===== config.mk =====
export PLATFORM = ihp-sg13g2
export DESIGN_NAME = sb_stream_arbiter
export DESIGN_NICKNAME = d
export VERILOG_FILES = /design/src/rtl/sb_stream_arbiter.sv
export SDC_FILE = /design/constraint.sdc
export NUM_CORES = 1
export LEC_CHECK = 0
export BUFFER_PORTS_ARGS = -buffer_cell sg13g2_buf_4
export CORE_AREA = 18 18 450 453
export CTS_BUF_LIST = sg13g2_buf_2 sg13g2_buf_4 sg13g2_buf_8
export DETAILED_ROUTE_END_ITERATION = 6
export DIE_AREA = 0 0 468 471
export PLACE_DENSITY_LB_ADDON = 0.12
export SETUP_SLACK_MARGIN = 0.1
export SLEW_MARGIN = 0
export SYNTH_ARGS = -nofsm -noshare
export SYNTH_HDL_FRONTEND = slang
export SYNTH_SLANG_ARGS = --single-unit

===== constraint.sdc =====
create_clock -name clk -period 20.2 [get_ports clk]
set_clock_uncertainty 0.15 [all_clocks]
set_input_delay 1.01 -clock clk [delete_from_list [all_inputs] [get_ports clk]]
set_output_delay 1.01 -clock clk [all_outputs]
set_load 0.01 [all_outputs]

===== src/rtl/sb_stream_arbiter.sv =====
// rtl/sb_stream_arbiter.sv - packet-aware round-robin arbiter onto one registered stream
module sb_stream_arbiter #(
   parameter int N  = 2,
   parameter int DW = 416
) (
   input  logic            clk,
   input  logic            reset,
   input  logic [N*DW-1:0] in_data,
   input  logic [N*32-1:0] in_dest,
   input  logic [N-1:0]    in_last,
   input  logic [N-1:0]    in_valid,
   output logic [N-1:0]    in_ready,
   output logic [DW-1:0]   out_data,
   output logic [31:0]     out_dest,
   output logic            out_last,
   output logic            out_valid,
   input  logic            out_ready,
   output logic [N-1:0]    grant,
   output logic            locked
);

   localparam int IW = (N > 1) ? $clog2(N) : 1;

   logic [DW-1:0] r_out_data;
   logic [31:0]   r_out_dest;
   logic          r_out_last;
   logic          r_out_valid;
   logic          r_lock;
   logic [IW-1:0] r_lock_idx;
   logic [IW-1:0] r_ptr;

   logic          w_load;
   logic          w_sel_vld;
   logic [IW-1:0] w_sel_idx;
   logic [IW-1:0] w_cand;
   logic [N-1:0]  w_sel_onehot;
   logic          w_accept;
   logic          w_sel_last;
   logic [IW-1:0] w_ptr_next;

   assign w_load = !r_out_valid || out_ready;

   // Descending scan so the candidate closest to r_ptr is written last and wins.
   always_comb begin
      w_sel_vld = 1'b0;
      w_sel_idx = '0;
      w_cand    = '0;
      if (r_lock) begin
         w_sel_vld = 1'b1;
         w_sel_idx = r_lock_idx;
      end else begin
         for (int k = N - 1; k >= 0; k--) begin
            w_cand = IW'((int'(r_ptr) + k) % N);
            if (in_valid[w_cand]) begin
               w_sel_vld = 1'b1;
               w_sel_idx = w_cand;
            end
         end
      end
   end

   assign w_sel_onehot = w_sel_vld ? (N'(1) << w_sel_idx) : '0;
   assign w_sel_last   = in_last[w_sel_idx];
   assign w_accept     = w_sel_vld && w_load && in_valid[w_sel_idx];
   assign w_ptr_next   = (w_sel_idx == IW'(N - 1)) ? '0 : w_sel_idx + 1'b1;

   assign in_ready = w_load ? w_sel_onehot : '0;
   assign grant    = w_sel_onehot;
   assign locked   = r_lock;

   always_ff @(posedge clk or posedge reset) begin
      if (reset) begin
         r_out_data  <= '0;
         r_out_dest  <= '0;
         r_out_last  <= 1'b0;
         r_out_valid <= 1'b0;
         r_lock      <= 1'b0;
         r_lock_idx  <= '0;
         r_ptr       <= '0;
      end else if (w_accept) begin
         r_out_data  <= in_data[w_sel_idx*DW +: DW];
         r_out_dest  <= in_dest[w_sel_idx*32 +: 32];
         r_out_last  <= w_sel_last;
         r_out_valid <= 1'b1;
         if (w_sel_last) begin
            r_lock <= 1'b0;
            r_ptr  <= w_ptr_next;
         end else begin
            r_lock     <= 1'b1;
            r_lock_idx <= w_sel_idx;
         end
      end else if (r_out_valid && out_ready) begin
         r_out_valid <= 1'b0;
      end
   end

   assign out_data  = r_out_data;
   assign out_dest  = r_out_dest;
   assign out_last  = r_out_last;
   assign out_valid = r_out_valid;

endmodule


## Word level (Yosys, flattened, before mapping)

Cells that the tools add are included.

| storage, ports and cells | value |
|---|---|
| bits in registers | 453 |
| output and inout bits | 455 |
| input bits | 903 |

| cells by class | value |
|---|---|
| add/sub/neg operators | 2 |
| muxes and demuxes | 20 |
| magnitude comparators | 3 |
| $mul | 1 |
| bitwise logic cells | 1 |
| reductions and logical operators | 8 |
| shifts and indexed selects | 3 |

Operator list:

| kind | count |
|---|---|
| variable part select 832 x 11 -> 416 bit | 1 |
| variable part select 64 x 7 -> 32 bit | 1 |
| 2-to-1 mux 1 bit | 18 |
| < comparator 1 x 2 -> 1 bit (second input constant) | 3 |
| multiplier 1 x 4 -> 5 bit (second input constant) | 1 |
| 2-to-1 mux 2 bit | 2 |
| AND reduction 2 bit | 2 |
| logical AND 1 bit | 3 |
| adder 1 bit (second input constant) | 2 |
| nonzero test 2 bit | 1 |
| << shifter 1 x 1 -> 2 bit (first input constant) | 1 |
| zero test 1 bit | 1 |
| logical OR 1 bit | 1 |
| NOT 1 bit | 1 |

## Longest topological paths before layout

Gate-level depths: netlist of run 1.

| depth | value |
|---|---|
| depth after elaboration | 10 |
| depth in mapped cells | 9 |
| mapped depth without buffers | 5 |

## Worst setup path before layout of run 1

Ideal clock, no wire load.

| timing path | value |
|---|---|
| path kind | input -> output |
| start | input in_valid[0] |
| end | output in_ready[1] |
| setup slack | 17.421 ns |
| arrival | 1.619 ns |
| data required time | 19.040 ns |
| path buffers | 5 |
| stages on the path | 8 |
| path through | buf_4 nand2b_1 a21oi_2 buf_8 buf_8 buf_16 buf_8 nor2_1 |

| on the way | value |
|---|---|
| word-level cells in the longest chain between the ends | 8 |
| elaborated cells on any way between the ends | 13 |
| those cells by class | shift (1); mux (12) |

RTL lines:

| element | line | source |
|---|---|---|
| start: declaration | 11 | `input logic [N-1:0] in_valid,` |
| 2-to-1 mux 1 bit (implied by the code) (2 in a row) | 54 | `if (in_valid[w_cand]) begin` |
| 2-to-1 mux 1 bit (2 in a row) | 54 |  |
| 2-to-1 mux 1 bit | 48 | `if (r_lock) begin` |
| << shifter 1 x 1 -> 2 bit | 62 | `assign w_sel_onehot = w_sel_vld ? (N'(1) << w_sel_idx) : '0;` |
| 2-to-1 mux 2 bit * | 62 |  |
| 2-to-1 mux 2 bit * | 67 | `assign in_ready = w_load ? w_sel_onehot : '0;` |
| end: declaration | 12 | `output logic [N-1:0] in_ready,` |

Every way passes the cells marked *; elsewhere a longest branch is shown, timed or not. The select of a mux whose other input is x is not followed.

## Worst setup path after layout of run 1

| timing path | value |
|---|---|
| start | input out_ready |
| end | register r_out_data[51] (netlist: out_data[51]) |

| on the way | value |
|---|---|
| word-level cells in the longest chain between the ends | 3 |

RTL lines:

| element | line | source |
|---|---|---|
| start: declaration | 17 | `input logic out_ready,` |
| logical OR 1 bit | 41 | `assign w_load = !r_out_valid \|\| out_ready;` |
| logical AND 1 bit (2 in a row) | 64 | `assign w_accept = w_sel_vld && w_load && in_valid[w_sel_idx];` |
| end signal: assignment | 81 | `r_out_data <= in_data[w_sel_idx*DW +: DW];` |
| end: declaration | 24 | `logic [DW-1:0] r_out_data;` |

No other way between the ends.
A chain may end at the register's enable or synchronous reset.

==> results.json, run 1 <==
{
  "status": "finished with violations",
  "failed_checks": "fanout limit",
  "post-route-period-util": 0.175,
  "cts_max_path_buffers": 3,
  "synth-compound-area-share": 0.00224,
  "syn_to_final_growth_pct": 50.2,
  "gp_congestion": 0.649,
  "die_height_um": 471,
  "syn_nets": 2396,
  "clkLatencyLatePin_ps": 360,
  "portBuffers": 1357,
  "layout_min_cycle_time_ps": 3540,
  "hold_buffers": 0,
  "grt_pass1_vias": 20300,
  "drt-vias-per-instance": 5.72,
  "grt_pass1_wl_um": 216000,
  "synth.distinct_cells": 23,
  "fin_area_um2": 62100,
  "cts_tree": "built",
  "cp_max_fo": 8,
  "dr.first_iter.drc_count": 736,
  "path_cells": "buf_4 -> nor2b_1 -> a21o_2 -> nor2_2 -> buf_1 -> buf_1 -> buf_1 -> buf_1 -> buf_1 -> buf_1 -> buf_1 -> buf_1 -> buf_1 -> mux2_1",
  "worst_ir_drop_vdd_mv": 0.857,
  "relSlewSlack": 0.849,
  "clkSinkCount": 453,
  "start_util": 0.222,
  "dp_slack_ps": 16170,
  "critPathRequiredTime_ps": 20300,
  "ant_nets": 0,
  "setup_tns_ps": 0,
  "die_w_um": 468,
  "max_stage_delay_ps": 260,
  "hold_viol": 0,
  "core_um2": 186000,
  "p_leak_nw": 8320,
  "cts-root-buf": "buf_8",
  "synth_top_area_frac": 0.537,
  "wl_metal4_um": 1580,
  "nets": 3943,
  "post_cts_resized": 0,
  "end_kind": "flip-flop",
  "synth_mux_area_frac": 0.395,
  "setup_viol": 0,
  "crit_top_cell": "buf_1",
  "metal3_length_um": 83500,
  "crit_type": "in -> reg",
  "nWellTaps": 0,
  "hold_path.class": "reg -> reg",
  "ys_ff_latch": 453,
  "stdcell_count": 3051,
  "nFillCells": 11700,
  "die_area_um2": 220000,
  "synth_cells": 1493,
  "rsz0062_at_grt": "no",
  "drt-wirelength-per-cell_um": 54.2,
  "report.power.total_w": 0.00453,
  "antenna_found_initial": 0,
  "yosysWarningCount": 1,
  "drc_errors": 0,
  "grt_use_total": 0.0940,
  "drive_gt1_frac": 0.474,
  "synth_area_um2": 41300,
  "tightestPinTransition_ps": 378,
  "multiInputGateArea_um2": 16600,
  "place_inst": 2963,
  "cellPowerDensity_nw_per_um2": 73.0,
  "crit_arrival_ps": 3650,
  "cts_made_buffers": 75,
  "ys_seq_area_frac": 0.537,
  "final-seq-area_um2": 22200,
  "rows": 114,
  "ioPinCount": 1358,
  "path_clk_slew_ps": 30,
  "syn_avg_cell_area_um2": 27.7,
  "routed_wl_um": 165000,
  "synth_xor_area_frac": 0,
  "slew_violations": 0,
  "overflow": 0,
  "topRoutingLayerUsed": "Metal5",
  "vias": 17500,
  "dp_hpwl_um": 148000,
  "r2r_setup_slack_ps": 17140,
  "synthSimpleGateAreaFrac": 0.00417,
  "fmaxAchievable_ghz": 0.282,
  "synth.largest_area_cell": "dfrbpq_1",
  "ctsHtreeMaxLevel": 4,
  "critPathSlowestCell": "buf_1",
  "worst_setup_path_start_kind": "input port",
  "firstDrtPassIters": 5,
  "synth.area.top_cells": "dfrbpq_1 54%, mux2_1 39%, buf_8 2.7%",
  "setup_ws_ps": 16660,
  "drv_fanout": 1,
  "grt_start_max_net_pins": 17,
  "post_dp_cell_area_um2": 60100,
  "post-cts-setup-buffers": 0,
  "drv_cap": 0,
  "metal2Wirelength_um": 80100,
  "insertedDiodeCount": 0,
  "synth_comb_area_leader": "multiplexers"
}
==> registers in the layout (all words and copies together), names as in the netlist <==
register    flops
out_last        1
out_valid       1
r_lock_idx      1
out_data      416
r_ptr           1
out_dest       32
locked          1
==> path summary, 6_finish.rpt <==
| check | endpoint | from | cells after the start |
|---|---|---|---|
| min in group asynchronous | out_data[57]$_DFFE_PP0P_ | reset | 2 |
| min reg2reg | out_data[335]$_DFFE_PP0P_ | out_data[335]$_DFFE_PP0P_ | 1 |
| max reg2reg | out_data[51]$_DFFE_PP0P_ | locked$_DFFE_PP0P_ | 13 |
| min | out_data[335]$_DFFE_PP0P_ | out_data[335]$_DFFE_PP0P_ | 1 |
| max in group asynchronous | out_data[201]$_DFFE_PP0P_ | reset | 11 |
| max | out_data[51]$_DFFE_PP0P_ | out_ready | 14 |
==> area by class of cell <==
type | count | share of cell area
sequential | 453 | 0.357
timing repair buffer | 1579 | 0.343
multi-input combinational | 926 | 0.267
clock buffer | 83 | 0.0315
clock inverter | 5 | 0.000438
inverter | 5 | 0.000438
==> layer usage <==
layer	up-vias	global-route usage
Metal4	2	0.000151
Metal1	8914	-
Metal2	8424	0.204
Metal5	-	0
Metal3	113	0.174
==> cells in the mapped netlist <==
master and count:
buf_16 19, and2_1 1, nor2b_2 1, a21o_2 1
a21oi_2 2, nor2_1 1, a21o_1 1, buf_1 1
inv_1 5, buf_4 32, buf_8 47, nand2b_1 1
nor3_1 1, nor2_2 1, buf_2 10, nand2_1 3
mux2_1 900, or2_1 1, or4_1 2, nand3_1 2
nor2b_1 4, dfrbpq_1 453, o21ai_1 4
==> logic make-up (layout without fill, tap and decap cells) <==
family / after synthesis / in the layout
AO/OA/AOI/OAI: 8 / 8
buffers and inverters: 114 / 1672
flip-flops: 453 / 453
multiplexers: 900 / 900
AND/OR/NAND/NOR: 18 / 18
==> power breakdown <==
group	internal (W)	switching [W]	total, W
clock network	0.000303	0.000250	0.000560
registers	0.00183	0.000182	0.00202
logic	0.00114	0.000812	0.00196
total	0.00328	0.00124	0.00453
==> placed cells by master (no fill, tap or decap) <==
cell	n
buf_4	1357
nand3_1	2
inv_1	10
nor2b_1	4
buf_8	83
a21o_2	1
nor2b_2	1
a21o_1	1
nand2_1	3
o21ai_1	4
nor3_1	1
or4_1	2
a21oi_2	2
nand2b_1	1
dfrbpq_1	453
mux2_1	900
nor2_2	1
and2_1	1
or2_1	1
buf_1	222
nor2_1	1
==> metrics by stage <==
step,util,hold slack (ps)
6_report,0.334,168
5_1_grt,0.334,177
3_5_place_dp,0.323,162
3_3_place_gp,0.323,161
4_1_cts,0.334,172
2_1_floorplan,-,167
==> critical path: cells and delay by family <==
family / cells / cell delay, ps
AO/OA/AOI/OAI: 1 / 180
buffers and inverters: 10 / 1960
multiplexers: 1 / 220
AND/OR/NAND/NOR: 2 / 260
(Power assumes the default switching activity.)
==> run 2, diff against run 1 <==
==> constraint.sdc (replaced) <==
create_clock -name clk -period 3.65 [get_ports clk]
set_clock_uncertainty 0.15 [all_clocks]
set_input_delay 0.1825 -clock clk [delete_from_list [all_inputs] [get_ports clk]]
set_output_delay 0.1825 -clock clk [all_outputs]
set_load 0.01 [all_outputs]
==> run 2 against run 1 <==
The flow still finishes with violations (fanout limit); utilization grew 7.9 points; count of clock-buffer cells in the layout is the same; combinational power grew to 6.8 times the previous value; register-to-register slack lost 16000 ps; sequential share of layout area shrank 6.8 points; via count grew 20%; clock power grew to 5.5 times the previous value; die area is the same; non-clock buffer count grew 900; critical path depth shrank 3; global-route usage grew 0.39 points; critical path type unchanged.
==> results.json, run 2 (same netlist as run 1, synthesis figures left out) <==
{
  "status": "finished with violations",
  "failed_checks": "fanout limit",
  "fmaxAchievable_ghz": 0.390,
  "min_from": "in_dest[24]",
  "largest_reg_flops": 416,
  "post_dp_cell_area_um2": 60200,
  "antenna_found_initial": 0,
  "die_height_um": 471,
  "switching_share": 0.263,
  "path_cells": "dlygate4sd3_1 -> buf_4 -> nor2b_1 -> a21oi_2 -> buf_8 -> buf_1 -> buf_1 -> buf_1 -> mux2_1 -> dlygate4sd3_1 -> mux2_1",
  "drt-wirelength-per-cell_um": 44.3,
  "critPathSlowestCell": "dlygate4sd3_1",
  "die_area_um2": 220000,
  "grt_use_total": 0.0979,
  "tightestPinTransition_ps": 438,
  "p_leak_nw": 7700,
  "vias": 20900,
  "final_common_cell": "buf_4",
  "p_int_w": 0.0203,
  "drive_gt1_frac": 0.368,
  "min_path_cells": 3,
  "whs_ps": 63.8,
  "nets": 4843,
  "fin_area_um2": 76800,
  "grt_pass1_vias": 23100,
  "drc_errors": 0,
  "post_cts_resized": 0,
  "drv_fanout": 1,
  "ioPinCount": 1358,
  "p_comb_frac": 0.483,
  "path_clk_slew_ps": 30,
  "slew_violations": 0,
  "overflow": 0,
  "relSlewSlack": 0.825,
  "final_cell_mix": "1358 x buf_4, 900 x mux2_1, 897 x dlygate4sd3_1, 453 x dfrbpq_1, 217 x buf_1",
  "gp_congestion": 0.657,
  "core_um2": 186000,
  "power.switching_w": 0.00722,
  "portBuffers": 1357,
  "rsz0062_at_grt": "no",
  "worst_setup_path_start_kind": "input port",
  "rows": 114,
  "cts_max_path_buffers": 3,
  "post-route-period-util": 0.703,
  "clkPwrFrac": 0.112,
  "r2r-start": "locked$_DFFE_PP0P_",
  "cp.buffers_inverters": 7,
  "reg2regPathDepth": 9,
  "clkLatencyLatePin_ps": 360,
  "hold_viol": 0,
  "cts-root-buf": "buf_8",
  "worst_ir_drop_vdd_mv": 11.6,
  "cts_made_buffers": 75,
  "clkSinkCount": 453,
  "utilization": 0.413,
  "syn_to_final_growth_pct": 85.8,
  "routed_wl_um": 175000,
  "cp_max_fo": 8,
  "nWellTaps": 0,
  "grt_pass1_wl_um": 230000,
  "whs_endpoint": "out_dest[24]$_DFFE_PP0P_",
  "grt_start_max_net_pins": 17,
  "crit_arrival_ps": 2670,
  "die_w_um": 468,
  "drt-vias-per-instance": 5.29,
  "r2r_setup_slack_ps": 1130,
  "firstDrtPassIters": 5,
  "cp_top_family": "buffers and inverters",
  "start_util": 0.222,
  "drv_cap": 0,
  "ctsHtreeMaxLevel": 4,
  "crit_top_cell": "buf_1",
  "setup_viol": 0,
  "dp_hpwl_um": 148000,
  "cellPowerDensity_nw_per_um2": 358,
  "end_kind": "flip-flop",
  "ant_nets": 0,
  "dr.first_iter.drc_count": 830,
  "setup_tns_ps": 0,
  "critPathRequiredTime_ps": 3750,
  "reg2reg_to": "out_dest[28]$_DFFE_PP0P_",
  "crit_type": "in -> reg",
  "cp.depth": 11,
  "max_stage_delay_ps": 390,
  "seqPwrFrac": 0.405,
  "hold_path.class": "in -> reg",
  "cts_tree": "built",
  "insertedDiodeCount": 0,
  "layout_min_cycle_time_ps": 2570
}
run 2: cell types whose count changed in the layout (fill, tap and decap cells not counted):
cell and delta:
inv_1 -3, buf_1 -5, buf_4 +1, inv_2 +1, dlygate4sd3_1 +897, buf_8 +1
inv_4 +1, buf_2 +6
run 2: worst max-delay path by stage:
stage	startpoint	to
final	in_valid[1]	out_dest[28]$_DFFE_PP0P_
after global routing	locked$_DFFE_PP0P_	out_dest[28]$_DFFE_PP0P_
after CTS	locked$_DFFE_PP0P_	out_data[160]$_DFFE_PP0P_
after detailed placement	in_valid[0]	out_data[160]$_DFFE_PP0P_
after global placement	in_valid[0]	out_dest[22]$_DFFE_PP0P_
after floorplan	reset	locked$_DFFE_PP0P_
run 2: metal layers:
layer   track usage  wire length, um  part of all wire  up-vias
Metal1            -                -                 -    10700
Metal2        0.222            89000              0.51    10000
Metal3        0.172            83500              0.48      193
Metal4      0.00189             2200             0.013        0
Metal5            0                0                 0        -
run 2: final cells by class:
| type | instances | area [um^2] |
|---|---|---|
| Fill cell | 10900 | 109000 |
| Timing Repair Buffer | 2479 | 36000 |
| Sequential cell | 453 | 22200 |
| Multi-Input combinational cell | 926 | 16600 |
| Clock buffer | 83 | 1960 |
| Inverter | 5 | 32.7 |
| Clock inverter | 4 | 23.6 |
run 2: per-stage QoR:
stage / cells / power [W] / worst slack [ps]
global route: 3950 / 0.0288 / 842
global placement: 2966 / 0.0224 / 1400
detailed placement: 2966 / 0.0224 / 1380
finish: 3950 / 0.0275 / 1080
floorplan: 1493 / 0.0170 / 1160
CTS: 3664 / 0.0270 / 1020
run 2: what timing repair did:
action                                  CTS  global route
setup buffers                             0             0
endpoints found under the setup margin    0             0
hold endpoints to repair                448           144
hold buffers                            611           286
run 2: worst reg2reg max path, delay by kind of cell (launching register included):
kind	cells	stage delay (ps)
buffers and inverters	5	1260
AOI/OAI and AO/OA	1	340
muxes	2	330
DFF	1	230
and+or+nand+nor	1	110
run 2: power by group through the flow:
stage	Sequential (W)	Clock [W]	Combinational, W
after global routing	0.0114	0.00334	0.0141
after global placement	0.0112	0	0.0112
final	0.0111	0.00307	0.0133
after detailed placement	0.0112	0	0.0112
after floorplan	0.0114	0	0.00559
after CTS	0.0112	0.00313	0.0127
